### src/rtl/serial_add_pkg.sv
// Shared definitions for the bit-serial adder/subtractor controller.
package serial_add_pkg;

    // Default operand width in bits.
    localparam int DEFAULT_WIDTH = 8;

    // Controller state encoding.
    typedef enum logic [1:0] {
        IDLE = 2'd0,
        RUN  = 2'd1,
        DONE = 2'd2
    } state_t;

endpackage

### src/rtl/bit_add_cell.sv
// One-bit full adder assembled from two half-adder stages.
module bit_add_cell (
    input  logic a,
    input  logic b,
    input  logic cin,
    output logic s,
    output logic cout
);

    logic ha0_s;
    logic ha0_c;
    logic ha1_c;

    // First half adder combines the operand bits; the second folds in the carry.
    always_comb begin
        ha0_s = a ^ b;
        ha0_c = a & b;
        s     = ha0_s ^ cin;
        ha1_c = ha0_s & cin;
        cout  = ha0_c | ha1_c;
    end

endmodule

### src/rtl/serial_add_ctrl.sv
// Bit-serial add/subtract controller: one result bit per clock, LSB first.
// Optional feature macro: SERIAL_ADD_SUB_EN enables subtraction via op=1.
// Without it, op is accepted but ignored and every operation is an addition.
module serial_add_ctrl
    import serial_add_pkg::*;
#(
    parameter int WIDTH = DEFAULT_WIDTH
) (
    input  logic             clk,
    input  logic             rst,
    input  logic             start,
    input  logic             op,
    input  logic [WIDTH-1:0] a,
    input  logic [WIDTH-1:0] b,
    output logic             busy,
    output logic             done,
    output logic [WIDTH:0]   result
);

    localparam int CNT_W = $clog2(WIDTH);
    localparam logic [CNT_W-1:0] LAST_BIT = CNT_W'(WIDTH - 1);

`ifdef SERIAL_ADD_SUB_EN
    localparam logic SUB_EN = 1'b1;
`else
    localparam logic SUB_EN = 1'b0;
`endif

    state_t           state;
    logic [CNT_W-1:0] cnt;
    logic             carry;
    logic [WIDTH-1:0] sum_r;
    logic             cout_r;

    logic [WIDTH-1:0] a_r;
    logic [WIDTH-1:0] b_r;
    logic             op_r;

    logic             sub_sel;
    logic             b_bit;
    logic             s_bit;
    logic             c_bit;

    // Subtraction is a + ~b + 1: invert b per bit and seed carry with 1.
    assign sub_sel = op_r & SUB_EN;
    assign b_bit   = b_r[cnt] ^ sub_sel;

    bit_add_cell u_cell (
        .a    (a_r[cnt]),
        .b    (b_bit),
        .cin  (carry),
        .s    (s_bit),
        .cout (c_bit)
    );

    // Operand capture; the held copies make the operation immune to input changes.
    always_ff @(posedge clk) begin
        if (state == IDLE && start) begin
            a_r  <= a;
            b_r  <= b;
            op_r <= op;
        end
    end

    // Control FSM, bit counter, carry and result accumulation.
    always_ff @(posedge clk) begin
        if (rst) begin
            state  <= IDLE;
            cnt    <= '0;
            carry  <= 1'b0;
            sum_r  <= '0;
            cout_r <= 1'b0;
        end else begin
            case (state)
                IDLE: begin
                    if (start) begin
                        cnt    <= '0;
                        carry  <= op & SUB_EN;
                        sum_r  <= '0;
                        cout_r <= 1'b0;
                        state  <= RUN;
                    end
                end
                RUN: begin
                    sum_r[cnt] <= s_bit;
                    carry      <= c_bit;
                    if (cnt == LAST_BIT) begin
                        cout_r <= c_bit;
                        cnt    <= '0;
                        state  <= DONE;
                    end else begin
                        cnt <= cnt + 1'b1;
                    end
                end
                DONE: begin
                    state <= IDLE;
                end
                default: begin
                    state <= IDLE;
                end
            endcase
        end
    end

    assign busy   = (state != IDLE);
    assign done   = (state == DONE);
    assign result = {cout_r, sum_r};

endmodule

### config.mk
export PLATFORM = asap7
export DESIGN_NAME = serial_add_ctrl
export DESIGN_NICKNAME = d
export VERILOG_FILES = /design/src/rtl/serial_add_pkg.sv /design/src/rtl/bit_add_cell.sv /design/src/rtl/serial_add_ctrl.sv
export SDC_FILE = /design/constraint.sdc
export NUM_CORES = 1
export LEC_CHECK = 0
export ABC_AREA = 1
export BUFFER_PORTS_ARGS = -buffer_cell BUFx2_ASAP7_75t_R
export CORE_MARGIN = 2
export CORE_UTILIZATION = 45
export CORNER = BC
export CTS_BUF_LIST = BUFx8_ASAP7_75t_R
export DETAILED_ROUTE_END_ITERATION = 10
export MAX_ROUTING_LAYER = M5
export PLACE_DENSITY = 0.79
export SYNTH_ARGS = -nofsm -noshare
export SYNTH_HDL_FRONTEND = slang
export SYNTH_SLANG_ARGS = --single-unit
### constraint.sdc
# times in ps, capacitances in fF
create_clock -name clk -period 360 [get_ports clk]
set_clock_uncertainty 15 [all_clocks]
set_input_delay 72 -clock clk [delete_from_list [all_inputs] [get_ports clk]]
set_output_delay 72 -clock clk [all_outputs]
set_load 3 [all_outputs]
After elaboration in Yosys (flattened, before gate mapping)
Cells that the tools add are included.
{ "word_totals": {"register_bits": 31} }
{ "op_classes": {"n_addsub": 1, "magnitude_cmp": 2, "n_eq_ne": 5, "muxes": 19, "bitwise_logic": 5, "n_reduce_logical": 8} }
{ "op_table": {"columns": ["cell", "count"], "rows": [
  ["one-hot mux 8 bit (2 select lines)", 1],
  ["bitwise mux 8 bit", 1],
  ["2-to-1 mux 8 bit", 1],
  ["binary-select mux 1 bit (select 3 bit)", 2],
  ["2-to-1 mux 3 bit", 2],
  ["one-hot mux 3 bit (2 select lines)", 1],
  ["2-to-1 mux 1 bit", 5],
  ["less-than comparator 3 x 4 -> 1 bit, second input constant", 1],
  ["2-to-1 mux 2 bit", 2],
  ["!= test 2 bit, second input constant", 2],
  ["one-hot mux 1 bit (2 select lines)", 2],
  ["one-hot mux 2 bit (2 select lines)", 1],
  ["AND reduction 2 bit", 2],
  ["nonzero test 2 bit", 2],
  ["adder 3 x 1 -> 3 bit, second input constant", 1],
  ["demux 1 bit (select 3 bit)", 1],
  ["== test 3 bit, second input constant", 1],
  [">= comparator 3 x 1 -> 1 bit, second input constant", 1],
  ["AND reduction 3 bit", 1],
  ["AND 1 bit", 2],
  ["== test 2 x 1 -> 1 bit, second input constant", 1],
  ["== test 2 bit, second input constant", 1],
  ["logical AND 1 bit", 2],
  ["zero test 2 bit", 1],
  ["2 further kinds", 3]
]} }

Longest topological paths before layout
Gate-level depths: netlist (run 1).
{ "depth": {"depth_word": 7, "ltp_mapped": 12, "mapped_depth_nobuf": 10} }

Cells and area by module
A second synthesis (run 1) with hierarchy kept.
{ "unflattened": {"cells_unflattened": 196, "area_unflattened_um2": 24.567} }
{ "by_module_without_submodules": {"columns": ["module", "instances", "cells_each", "area_each_um2"], "rows": [
  ["serial_add_ctrl", 1, 193, 24.217],
  ["bit_add_cell", 1, 3, 0.350]
]} }

Worst setup path before layout (run 1)
Ideal clock, no wire load.
{ "synth_timing": {"path_type": "reg2reg", "startpoint": "register cnt[0]", "endpoint": "register sum_r[4]", "setup_time_ps": 14.3, "arrival_time_ps": 232.6, "t_required_ps": 330.7, "slack_ps": 98.1, "stages_incl_launch_ff": 11, "n_path_buf": 2, "path_cell_list": "DFFHQNx1 -> BUFx3 -> AND2x2 -> AOI22x1 -> NAND2x1 -> AOI21x1 -> FAx1 -> BUFx2 -> INVx1 -> OR4x1 -> AOI21x1"} }
{ "synth_via": {"elab_chain_len": 6} }
{ "synth_rtl": {"columns": ["element", "line", "rtl"], "rows": [
  ["start: declaration", "serial_add_ctrl.sv:30", "logic [CNT_W-1:0] cnt;"],
  ["start signal: assignment", "serial_add_ctrl.sv:92", "cnt <= cnt + 1'b1;"],
  ["less-than comparator 3 x 4 -> 1 bit (implied by the code) (tied with other cells)", "serial_add_ctrl.sv:85", "sum_r[cnt] <= s_bit;"],
  ["logical AND 1 bit (implied by the code) (tied with other cells)", "serial_add_ctrl.sv:85", null],
  ["2-to-1 mux 1 bit (implied by the code) or XOR 1 bit (tied branches)", "serial_add_ctrl.sv:85, bit_add_cell.sv:16", null],
  ["demux 1 bit (select 3 bit) or XOR 1 bit (tied branches)", "serial_add_ctrl.sv:85, bit_add_cell.sv:18", null],
  ["bitwise mux 8 bit (*)", "serial_add_ctrl.sv:85", null],
  ["one-hot mux 8 bit (2 select lines) (*)", "serial_add_ctrl.sv:74", "case (state)"],
  ["end signal: indexed assignment", "serial_add_ctrl.sv:85", null],
  ["end: declaration", "serial_add_ctrl.sv:32", "logic [WIDTH-1:0] sum_r;"]
]} }
Mark *: on every way between the ends. The rest lies on a longest branch, timed or not. The select of a mux whose other input is x is not followed.
A chain may end at the register's enable or synchronous reset.

Worst setup path in the final report (run 1)
Ends and elaborated chain as after synthesis.

==> summary.md, run 1 <==
| Metric | Value |
|---|---|
| CTS resizes | 0 |
| LEAKAGE | 0.0161 uW |
| Die area | approximately 130 sq um |
| Slew headroom | 0.757 |
| Fin area | roughly 28 sq um |
| First-pass iteration count of the detailed router | 2 |
| Max-slew violations | 0 |
| IO buf count | 29 |
| DRC | 0 |
| DPL Wire Length | 294 um |
| Status | finished, final reports clean |
| # H-tree levels | 2 |
| Library cells used by synthesis | 25 |
| Worst-path clk slew | approximately 11 ps |
| Crit start category | register |
| Clock Latency Late Sink | 35 ps |
| DRT Wirelength | about 380 um |
| Largest net degree at the start of global routing | 39 |
| Hold WC Path Type | register to register |
| Share of layout cells above drive strength 1 | 0.261 |
| Clock buffers created by TritonCTS | 5 |
| First-pass GRT wire length | 641 um |
| Top layer reached by signal wires | M5 |
| Hold WS | 28.4 ps |
| Total GRT Usage | 0.0515 |
| Drt wl/cell | ~1.4 um |
| Tmin final | roughly 280 ps |
| Clk sinks | 31 |
| Avg Inst Size Synth | about 0.13 sq um |
| Placed cell count | ~270 |
| Worst Tran Pin Value | slightly below 80 ps |
| Worst path arrival time | 291 ps |
| Final worst path period share | 0.776 |
| Fmax | 3580 MHz |
| Wl on M2 | approximately 160 um |
| Critical path class | register to register |
| Vias in the first global route | 1426 |
| # Max-Cap Violations | 0 |
| Final cell count without fillers | ~270 |
| Post-Syn Area | roughly 24 sq um |
| Cell count after synthesis | ~190 |
| Rows | 26 |
| RSZ-0062 raised after global routing | false |
| Via density | between 5 and 6 |
| Antenna diode count | 0 |
| Nets | between 200 and 250 |
| Core region area | 51.2 sq um |
| CTS tree | built |
| IR drop worst, VDD | roughly 2700 uV |
| Die height | ~11 um |
| Cell taking the most area after synthesis | DFFHQNx1 |
| # hold bufs at CTS | 0 |
| M4 WL | 35 um |
| Final Util | 0.547 |
| Starting DRT DRC Count | 13 |
| Post-synthesis sequential area ratio | 0.371 |
| Power Dens Cells | 12200 nW/um^2 |
| CP Capture Type | register |
| Yosys top cell area share | 0.371 |
| M3 wire length | approximately 160 um |
| Yosys warning count | 1 |
| Number of top-level pins | 31 |
| RePlAce Congestion | 0.557 |
| Via Count | about 1.5k |
| Final hold vios | 0 |
| Grt total ovfl | 0 |
| Antenna viol nets, final | 0 |
| Syn nets | between 200 and 250 |
| Setup_tns | 0 ps |
| Root Driver | BUFx8 |
| Final setup violation count | 0 |
| Worst-path fanout max | 8 |
| Area Growth Syn to Fin | 15.0% |
| Worst endpoint required time | 371 ps |
| Initial Util | 0.475 |
| CTS Buffer Depth | 2 |
| Setup repair bufs after CTS | 0 |
| Die width | between 10 and 15 um |
| #FFs+latches synth | 31 |
| Synth area leaders | DFFHQNx1 37%, NOR2x1 15%, NAND2x1 6.5% |
| Cell Area, Placed | between 20 and 30 sq um |
==> layout make-up <==
type,count,area [sq um]
Fill cell,290,23.2
Multi-Input combinational cell,127,12.9
Sequential cell,31,9.04
Timing Repair Buffer,32,2.38
Tap cell,52,1.52
Inverter,24,1.14
Clock buffer,5,0.875
Clock inverter,3,0.146
==> logic make-up (layout without fill, tap and decap cells) <==
logic type,after synthesis,in the layout,synth area share
AOI/OAI and AO/OA,49,49,0.219
DFF,31,31,0.371
adders and majority gates,1,1,0.00839
and+or+nand+nor,77,77,0.303
buffers and inverters,34,64,0.0983
==> path summary, 6_finish.rpt <==
kind,from,endpoint,slack (ps),cells past startpoint
setup / recovery,cnt[0]$_SDFFE_PP0P_,sum_r[4]$_SDFFE_PP0P_,80,10
hold / removal,sum_r[7]$_SDFFE_PP0P_,sum_r[7]$_SDFFE_PP0P_,28,3
setup reg to reg,cnt[0]$_SDFFE_PP0P_,sum_r[4]$_SDFFE_PP0P_,80,10
hold reg to reg,sum_r[7]$_SDFFE_PP0P_,sum_r[7]$_SDFFE_PP0P_,28,3
==> state kept, by name, summed over array words and instances (netlist names) <==
signal,cells
sum_r,8
cout_r,1
state,2
carry,1
b_r,8
a_r,8
cnt,3
==> cells in the mapped netlist <==
master    count
AOI21x1      11
BUFx4f        1
AND2x2        5
NOR2x2        5
AOI22x1       5
OAI21x1      12
NAND3x1       2
BUFx6f        1
INVx2         2
INVx1        20
AND3x1        2
DFFHQNx1     31
NAND2x2       1
FAx1          1
BUFx3         2
NAND2x1      18
AND3x4        1
BUFx2         4
OA211x2       1
BUFx12f       2
AO21x1       17
OR4x1         2
OA21x2        3
INVx3         2
NOR2x1       41
==> metal layers <==
layer,track usage,vias up
M1,-,661
M2,0.0867,769
M3,0.0654,51
M4,0.0247,16
M5,0.0196,0
M6,-,0
M7,-,-
==> critical path: stages (launching register included) <==
cell	delay, ps
DFFHQNx1	53
INVx2	27
NOR2x1	29
AOI22x1	19
NAND2x1	9
AOI21x1	12
FAx1	31
BUFx3	23
INVx1	11
OR4x1	28
AOI21x1	9
==> power by group <==
group	internal, uW	switching, uW
clock	64.9	46.1
combinational	31.2	43.9
sequential	146	10.2
total	242	100
==> stage by stage <==
stage,power [uW],setup slack (ps)
floorplan,229,98.1
global placement,235,78.7
finish,343,80.5
CTS,345,78.9
detailed placement,236,77.2
global route,353,70.3
==> layout by cell type (no fill, tap or decap), drive strengths merged <==
cell type / instances
NOR2: 46
BUF: 37
DFFHQN: 31
INV: 27
NAND2: 19
AO21: 17
OAI21: 12
AOI21: 11
AOI22: 5
AND2: 5
OA21: 3
AND3: 3
OR4: 2
NAND3: 2
OA211: 1
FA: 1
No activity file was read; power rests on OpenSTA's default activity.
==> inputs of run 2 (changes only) <==
--- a/config.mk
+++ b/config.mk
@@ -5,7 +5,7 @@
 export SDC_FILE = /design/constraint.sdc
 export NUM_CORES = 1
 export LEC_CHECK = 0
-export ABC_AREA = 1
+export ABC_AREA = 0
 export BUFFER_PORTS_ARGS = -buffer_cell BUFx2_ASAP7_75t_R
 export CORE_MARGIN = 2
 export CORE_UTILIZATION = 45
@@ -13,7 +13,7 @@
 export CTS_BUF_LIST = BUFx8_ASAP7_75t_R
 export DETAILED_ROUTE_END_ITERATION = 10
 export MAX_ROUTING_LAYER = M5
-export PLACE_DENSITY = 0.79
+export PLACE_DENSITY = 0.8
 export SYNTH_ARGS = -nofsm -noshare
 export SYNTH_HDL_FRONTEND = slang
 export SYNTH_SLANG_ARGS = --single-unit
==> constraint.sdc (replaced) <==
# times in ps, capacitances in fF
create_clock -name clk -period 270 [get_ports clk]
set_clock_uncertainty 15 [all_clocks]
set_input_delay 54 -clock clk [delete_from_list [all_inputs] [get_ports clk]]
set_output_delay 54 -clock clk [all_outputs]
set_load 3 [all_outputs]
==> summary.md, run 2 <==
| Metric | Value |
|---|---|
| Hold Path Origin | rst (was sum_r[7]$_SDFFE_PP0P_) |
| Library cells used by synthesis | 32 (was 25) |
| Largest net degree at the start of global routing | 32 (was 39) |
| LEAKAGE | 0.0161 uW (about the same) |
| Critical path class | register to register (unchanged) |
| IR drop worst, VDD | 3240 uV (was 2690 uV) |
| Die width | 11.0 um (was 11.4 um) |
| Die area | 121 sq um (was 129 sq um) |
| Final cell count without fillers | 251 (was 274) |
| Antenna diode count | 0 (unchanged) |
| # H-tree levels | 2 (unchanged) |
| Async SR Flop Fraction | 0 (unchanged) |
| Number of top-level pins | 31 (unchanged) |
| # hold bufs at CTS | 0 (unchanged) |
| Largest regs | a_r: 8 flops, b_r: 8 flops, sum_r: 8 flops (unchanged) |
| Setup repair bufs after CTS | 0 (unchanged) |
| # Max-Cap Violations | 0 (unchanged) |
| Cell taking the most area after synthesis | DFFHQNx1 (unchanged) |
| RePlAce Congestion | 0.522 (was 0.557) |
| Worst endpoint required time | 283 ps (was 371 ps) |
| Endpoint of the worst hold path | cnt[1]$_SDFFE_PP0P_ (was sum_r[7]$_SDFFE_PP0P_) |
| Yosys warning count | 1 (unchanged) |
| Fmax | 3950 MHz (was 3580 MHz) |
| Clk sinks | 31 (unchanged) |
| Final hold vios | 0 (unchanged) |
| Fillers | 258 (was 290) |
| DRC | 0 (unchanged) |
| Worst Tran Pin Value | 69.5 ps (was 77.8 ps) |
| DPL Wire Length | 297 um (was 294 um) |
| Avg Inst Size Synth | 0.130 sq um (was 0.127 sq um) |
| CP Launch Point | cnt[0]$_SDFFE_PP0P_ (unchanged) |
| Cell Area, Placed | 25.1 sq um (was 27.0 sq um) |
| CTS resizes | 0 (unchanged) |
| Share of layout cells above drive strength 1 | 0.398 (was 0.261) |
| Post-synthesis sequential area ratio | 0.408 (was 0.371) |
| Wl on M2 | 154 um (was 161 um) |
| Starting DRT DRC Count | 27 (was 13) |
| R2R Setup Slk | 17 ps (was 80 ps) |
| First-pass iteration count of the detailed router | 3 (was 2) |
| Clock buffers created by TritonCTS | 5 (unchanged) |
| Worst-path fanout max | 10 (was 8) |
| Area Growth Syn to Fin | 18.1% (was 15.0%) |
| Initial Util | 0.472 (was 0.475) |
| Drt wl/cell | 1.55 um (was 1.37 um) |
| Synth area leaders | DFFHQNx1 41%, AO21x1 9.1%, NOR2x1 6.3% (was DFFHQNx1 37%, NOR2x1 15%, NAND2x1 6.5%) |
| CTS Buffer Depth | 2 (unchanged) |
| M3 wire length | 173 um (was 155 um) |
| Top post-synthesis cells by count | 31 x DFFHQNx1, 23 x AO21x1, 16 x INVx1, 16 x NOR2x1, 12 x OA21x2 (was 41 x NOR2x1, 31 x DFFHQNx1, 20 x INVx1) |
| Slew headroom | 0.783 (was 0.757) |
| IO buf count | 29 (unchanged) |
| R2r worst-path depth | 8 (was 10) |
| Vias in the first global route | 1452 (was 1426) |
| Tmin final | 253 ps (was 280 ps) |
| Power Dens Cells | 16900 nW/um^2 (was 12200 nW/um^2) |
| Grt total ovfl | 0 (unchanged) |
| Reg-to-Reg End | sum_r[6]$_SDFFE_PP0P_ (was sum_r[4]$_SDFFE_PP0P_) |
| Post-Syn Area | 22.2 sq um (was 24.3 sq um) |
| Die height | 11.0 um (was 11.4 um) |
| Yosys top cell area share | 0.408 (was 0.371) |
| Fin area | 26.2 sq um (was 28.0 sq um) |
| Most frequent cell after synthesis | DFFHQNx1 (was NOR2x1) |
| Max-slew violations | 0 (unchanged) |
| Clock Latency Late Sink | 36 ps (was 35 ps) |
| CTS tree | built (unchanged) |
| Most frequent cells in the layout | 31 x DFFHQNx1, 29 x BUFx2, 23 x AO21x1, 17 x INVx1, 16 x NOR2x1 (was 41 x NOR2x1, 31 x DFFHQNx1, 29 x BUFx2, 22 x INVx1, 18 x NAND2x1) |
| Core region area | 47.0 sq um (was 51.2 sq um) |
| Total Power | 442 uW (was 343 uW) |
| Final setup violation count | 0 (unchanged) |
| Most common cell after layout, fill and taps aside | DFFHQNx1 (was NOR2x1) |
| Worst path arrival time | 266 ps (was 291 ps) |
| Root Driver | BUFx8 (unchanged) |
| Hold WC Path Type | primary input to register (was register to register) |
| Hold depth | 2 (was 3) |
| Cell count after synthesis | 170 (was 192) |
| First-pass GRT wire length | 642 um (was 641 um) |
| Worst r2r src | cnt[0]$_SDFFE_PP0P_ (unchanged) |
| RSZ-0062 raised after global routing | false (unchanged) |
| Via density | 5.86 (was 5.46) |
| Worst-path clk slew | 11 ps (about the same) |
| Syn nets | 191 (was 213) |
| Status | finished, final reports clean (unchanged) |
| Synth Flop Type | DFFHQNx1 (unchanged) |
| Nets | 221 (was 242) |
| DRT Wirelength | 389 um (was 376 um) |
| Total GRT Usage | 0.0539 (was 0.0515) |
| Final worst path period share | 0.938 (was 0.776) |
| Via Count | 1472 (was 1497) |
| Antenna viol nets, final | 0 (unchanged) |
| Rows | 25 (was 26) |
| CP Capture Type | register (unchanged) |
| Crit start category | register (unchanged) |
| M4 WL | 35 um (unchanged) |
| Placed cell count | 243 (was 266) |
| #FFs+latches synth | 31 (unchanged) |
run 2: cell types whose count changed after synthesis, sizes merged, moves of 9 or more:
cell,before,now
AOI21,11,2
NAND2,19,6
NOR2,46,16
OA21,3,12
OAI21,12,1
run 2: where the power goes:
group / total (uW) / internal, uW / switching (uW)
Combinational: 83.2 / 43.0 / 40.1
Sequential: 205 / 194 / 11.0
Clock: 154 / 87.9 / 66.6
run 2: cell type report:
class,instances,area [sq um],share of cell area
clock inverters,3,0.190,0.00723
repair buffers,34,2.61,0.0996
inverters,19,0.904,0.0345
well taps,50,1.46,0.0556
flip-flops and latches,31,9.04,0.345
clock buffers,5,0.875,0.0334
multi-input cells,109,11.1,0.425
run 2: cell families (layout without fill, tap and decap cells):
kind of cell / count (synthesis) / in the layout / share of synthesized area
AO/OA/AOI/OAI: 53 / 53 / 0.260
adder cells (fa/ha/maj): 1 / 1 / 0.00920
buffers and inverters: 30 / 61 / 0.0934
flip-flops: 31 / 31 / 0.408
AND/OR/NAND/NOR: 55 / 55 / 0.230
run 2: stage by stage:
stage | hold slack (ps) | setup TNS [ps] | utilization | setup WS (ps)
final | 11.5 | 0 | 0.557 | 16.7
after global placement | 29.7 | 0 | 0.535 | 15.8
after floorplan | 28.2 | -135 | - | -18.9
after global routing | 11.1 | 0 | 0.557 | 9.26
after detailed placement | 29.9 | 0 | 0.535 | 12.8
after CTS | 10.9 | 0 | 0.557 | 16.9
run 2: worst max-delay path by stage:
| stage | to | slack [ps] | cells after the start |
|---|---|---|---|
| finish | sum_r[6]$_SDFFE_PP0P_ | 17 | 8 |
| global route | sum_r[6]$_SDFFE_PP0P_ | 9 | 8 |
| CTS | sum_r[7]$_SDFFE_PP0P_ | 17 | 9 |
| detailed placement | sum_r[2]$_SDFFE_PP0P_ | 13 | 9 |
| global placement | sum_r[2]$_SDFFE_PP0P_ | 16 | 9 |
| floorplan | sum_r[7]$_SDFFE_PP0P_ | -19 | 8 |
run 2: layer usage:
layer,GRT usage,up-vias,share of wire
M7,-,-,0
M1,-,635,-
M2,0.0853,744,0.40
M5,0.0251,0,0.067
M6,-,0,0
M3,0.0734,72,0.44
M4,0.0209,21,0.090
run 2: critical path: stages (launching register included):
cell,delay (ps)
DFFHQNx1,50
BUFx6f,23
NAND2x1,16
OA222x2,27
AO21x2,18
FAx1,32
BUFx3,22
AND4x1,23
OA21x2,16
==> inputs of run 3 (changes only) <==
--- a/config.mk
+++ b/config.mk
@@ -7,6 +7,7 @@
 export LEC_CHECK = 0
 export ABC_AREA = 0
 export BUFFER_PORTS_ARGS = -buffer_cell BUFx2_ASAP7_75t_R
+export CAP_MARGIN = 15
 export CORE_MARGIN = 2
 export CORE_UTILIZATION = 45
 export CORNER = BC
==> constraint.sdc (replaced) <==
# times in ps, capacitances in fF
create_clock -name clk -period 279 [get_ports clk]
set_clock_uncertainty 15 [all_clocks]
set_input_delay 55.8 -clock clk [delete_from_list [all_inputs] [get_ports clk]]
set_output_delay 55.8 -clock clk [all_outputs]
set_load 3 [all_outputs]
==> summary.md, run 3 (synthesis gave the netlist of run 2 again) <==
| Metric | Value |
|---|---|
| Status | finished, final reports clean (unchanged) |
| Max-slew violations | 0 (unchanged) |
| # hold bufs at CTS | 0 (unchanged) |
| DRC | 0 (unchanged) |
| Die height | 11.0 um (unchanged) |
| # H-tree levels | 2 (unchanged) |
| Worst endpoint required time | 292 ps (was 283 ps) |
| First-pass GRT wire length | 632 um (was 642 um) |
| Largest regs | a_r: 8 flops, b_r: 8 flops, sum_r: 8 flops (unchanged) |
| IR drop worst, VDD | 4160 uV (was 3240 uV) |
| Final setup violation count | 0 (unchanged) |
| Final Util | 0.573 (was 0.557) |
| Total GRT Usage | 0.0517 (was 0.0539) |
| Rows | 25 (unchanged) |
| RSZ-0062 raised after global routing | false (unchanged) |
| Antenna viol nets, final | 0 (unchanged) |
| Tmin final | 248 ps (was 253 ps) |
| Most frequent cells in the layout | 31 x DFFHQNx1, 29 x BUFx2, 23 x AO21x1, 17 x INVx1, 16 x NOR2x1 (unchanged) |
| CTS tree | built (unchanged) |
| Vias in the first global route | 1470 (was 1452) |
| DPL Wire Length | 297 um (about the same) |
| Drt wl/cell | 1.44 um (was 1.55 um) |
| LEAKAGE | 0.0171 uW (was 0.0161 uW) |
| Final worst path period share | 0.888 (was 0.938) |
| Final cell count without fillers | 259 (was 251) |
| Worst Tran Pin Value | 70.7 ps (was 69.5 ps) |
| Final hold vios | 0 (unchanged) |
| CP Capture Type | register (unchanged) |
| M3 wire length | 164 um (was 173 um) |
| Cell Area, Placed | 25.8 sq um (was 25.1 sq um) |
| Fmax | 4040 MHz (was 3950 MHz) |
| Wl on M2 | 159 um (was 154 um) |
| Critical path class | register to register (unchanged) |
| Setup_tns | 0 ps (unchanged) |
| Initial Util | 0.472 (unchanged) |
| CTS Buffer Depth | 2 (unchanged) |
| First-pass iteration count of the detailed router | 2 (was 3) |
| Worst-path clk slew | 11 ps (about the same) |
| Nets | 229 (was 221) |
| Antenna diode count | 0 (unchanged) |
| Share of layout cells above drive strength 1 | 0.421 (was 0.398) |
| Die width | 11.0 um (unchanged) |
| Die area | 121 sq um (unchanged) |
| DRT Wirelength | 373 um (was 389 um) |
| Grt total ovfl | 0 (unchanged) |
| Worst-path fanout max | 10 (unchanged) |
| Post-place setup slack | -21.3 ps (was 12.8 ps) |
| Number of top-level pins | 31 (unchanged) |
| Starting DRT DRC Count | 19 (was 27) |
| Via Count | 1512 (was 1472) |
| M4 WL | 30 um (was 35 um) |
| Area Growth Syn to Fin | 21.6% (was 18.1%) |
| Clk sinks | 31 (unchanged) |
| CTS resizes | 0 (unchanged) |
| Crit start category | register (unchanged) |
| Clock buffers created by TritonCTS | 5 (unchanged) |
| IO buf count | 29 (unchanged) |
| Slew headroom | 0.779 (was 0.783) |
| RePlAce Congestion | 0.526 (was 0.522) |
| Largest net degree at the start of global routing | 32 (unchanged) |
| Most common cell after layout, fill and taps aside | DFFHQNx1 (unchanged) |
| Power Dens Cells | 16000 nW/um^2 (was 16900 nW/um^2) |
| Final WS setup | 31.3 ps (was 16.7 ps) |
| # Max-Cap Violations | 0 (unchanged) |
| Clock Latency Late Sink | 36 ps (about the same) |
| Worst path arrival time | 260 ps (was 266 ps) |
| Via density | 5.84 (was 5.86) |
| Fillers | 248 (was 258) |
| Placed cell count | 250 (was 243) |
| Hold WC Path Type | primary input to register (unchanged) |
| Core region area | 47.0 sq um (unchanged) |
| Root Driver | BUFx8 (unchanged) |
| Fin area | 27.0 sq um (was 26.2 sq um) |
==> run 3: cell types whose count changed in the layout (fill, tap and decap cells not counted), sizes merged <==
cell | before | now
BUF | 39 | 47
==> run 3: power by group <==
group	internal [uW]	switching, uW	leakage, uW
Clock	85.4	63.8	0.000875
Sequential	187	10.6	0.00495
Combinational	44.9	39.2	0.0113
==> run 3: final timing paths <==
| check | depth (start not counted) | slack, ps | start | end |
|---|---|---|---|---|
| setup / recovery | 8 | 31 | cnt[0]$_SDFFE_PP0P_ | sum_r[6]$_SDFFE_PP0P_ |
| hold reg to reg | 2 | 31 | b_r[7]$_DFFE_PP_ | b_r[7]$_DFFE_PP_ |
| hold / removal | 2 | 14 | rst | cnt[1]$_SDFFE_PP0P_ |
| setup reg to reg | 8 | 31 | cnt[0]$_SDFFE_PP0P_ | sum_r[6]$_SDFFE_PP0P_ |
==> run 3: final cells by class <==
type	instances	area, sq um	share of cell area
inverters	19	0.904	0.0335
clock inverters	3	0.190	0.00703
repair buffers	42	3.37	0.125
multi-input cells	109	11.1	0.413
flip-flops and latches	31	9.04	0.335
well taps	50	1.46	0.0541
clock buffers	5	0.875	0.0324
==> run 3: worst max-delay path: stages, from the launching register on <==
cell      delay, ps
DFFHQNx1         47
BUFx3            25
NAND2x1          15
OA222x2          26
AO21x2           18
FAx1             30
BUFx3            21
AND4x1           24
OA21x2           17
==> run 3: layer usage <==
metal  share of wire  global-route usage  vias to the layer above
M5             0.054              0.0198                        0
M6                 0                   -                        0
M4             0.080              0.0196                       24
M7                 0                   -                        -
M2              0.43              0.0893                      760
M1                 -                   -                      651
M3              0.44              0.0674                       77
==> run 3: stage by stage <==
stage / total power [uW] / hold WS (ps)
2_1_floorplan: 269 / 28.2
3_3_place_gp: 283 / 29.7
3_5_place_dp: 284 / 30.1
4_1_cts: 433 / 13.5
5_1_grt: 443 / 13.9
6_report: 431 / 14.0
==> run 3: timing repair <==
action	4_1_cts	5_1_grt
endpoints found under the setup margin	8	0
setup buffers	1	0
hold endpoints to repair	0	0
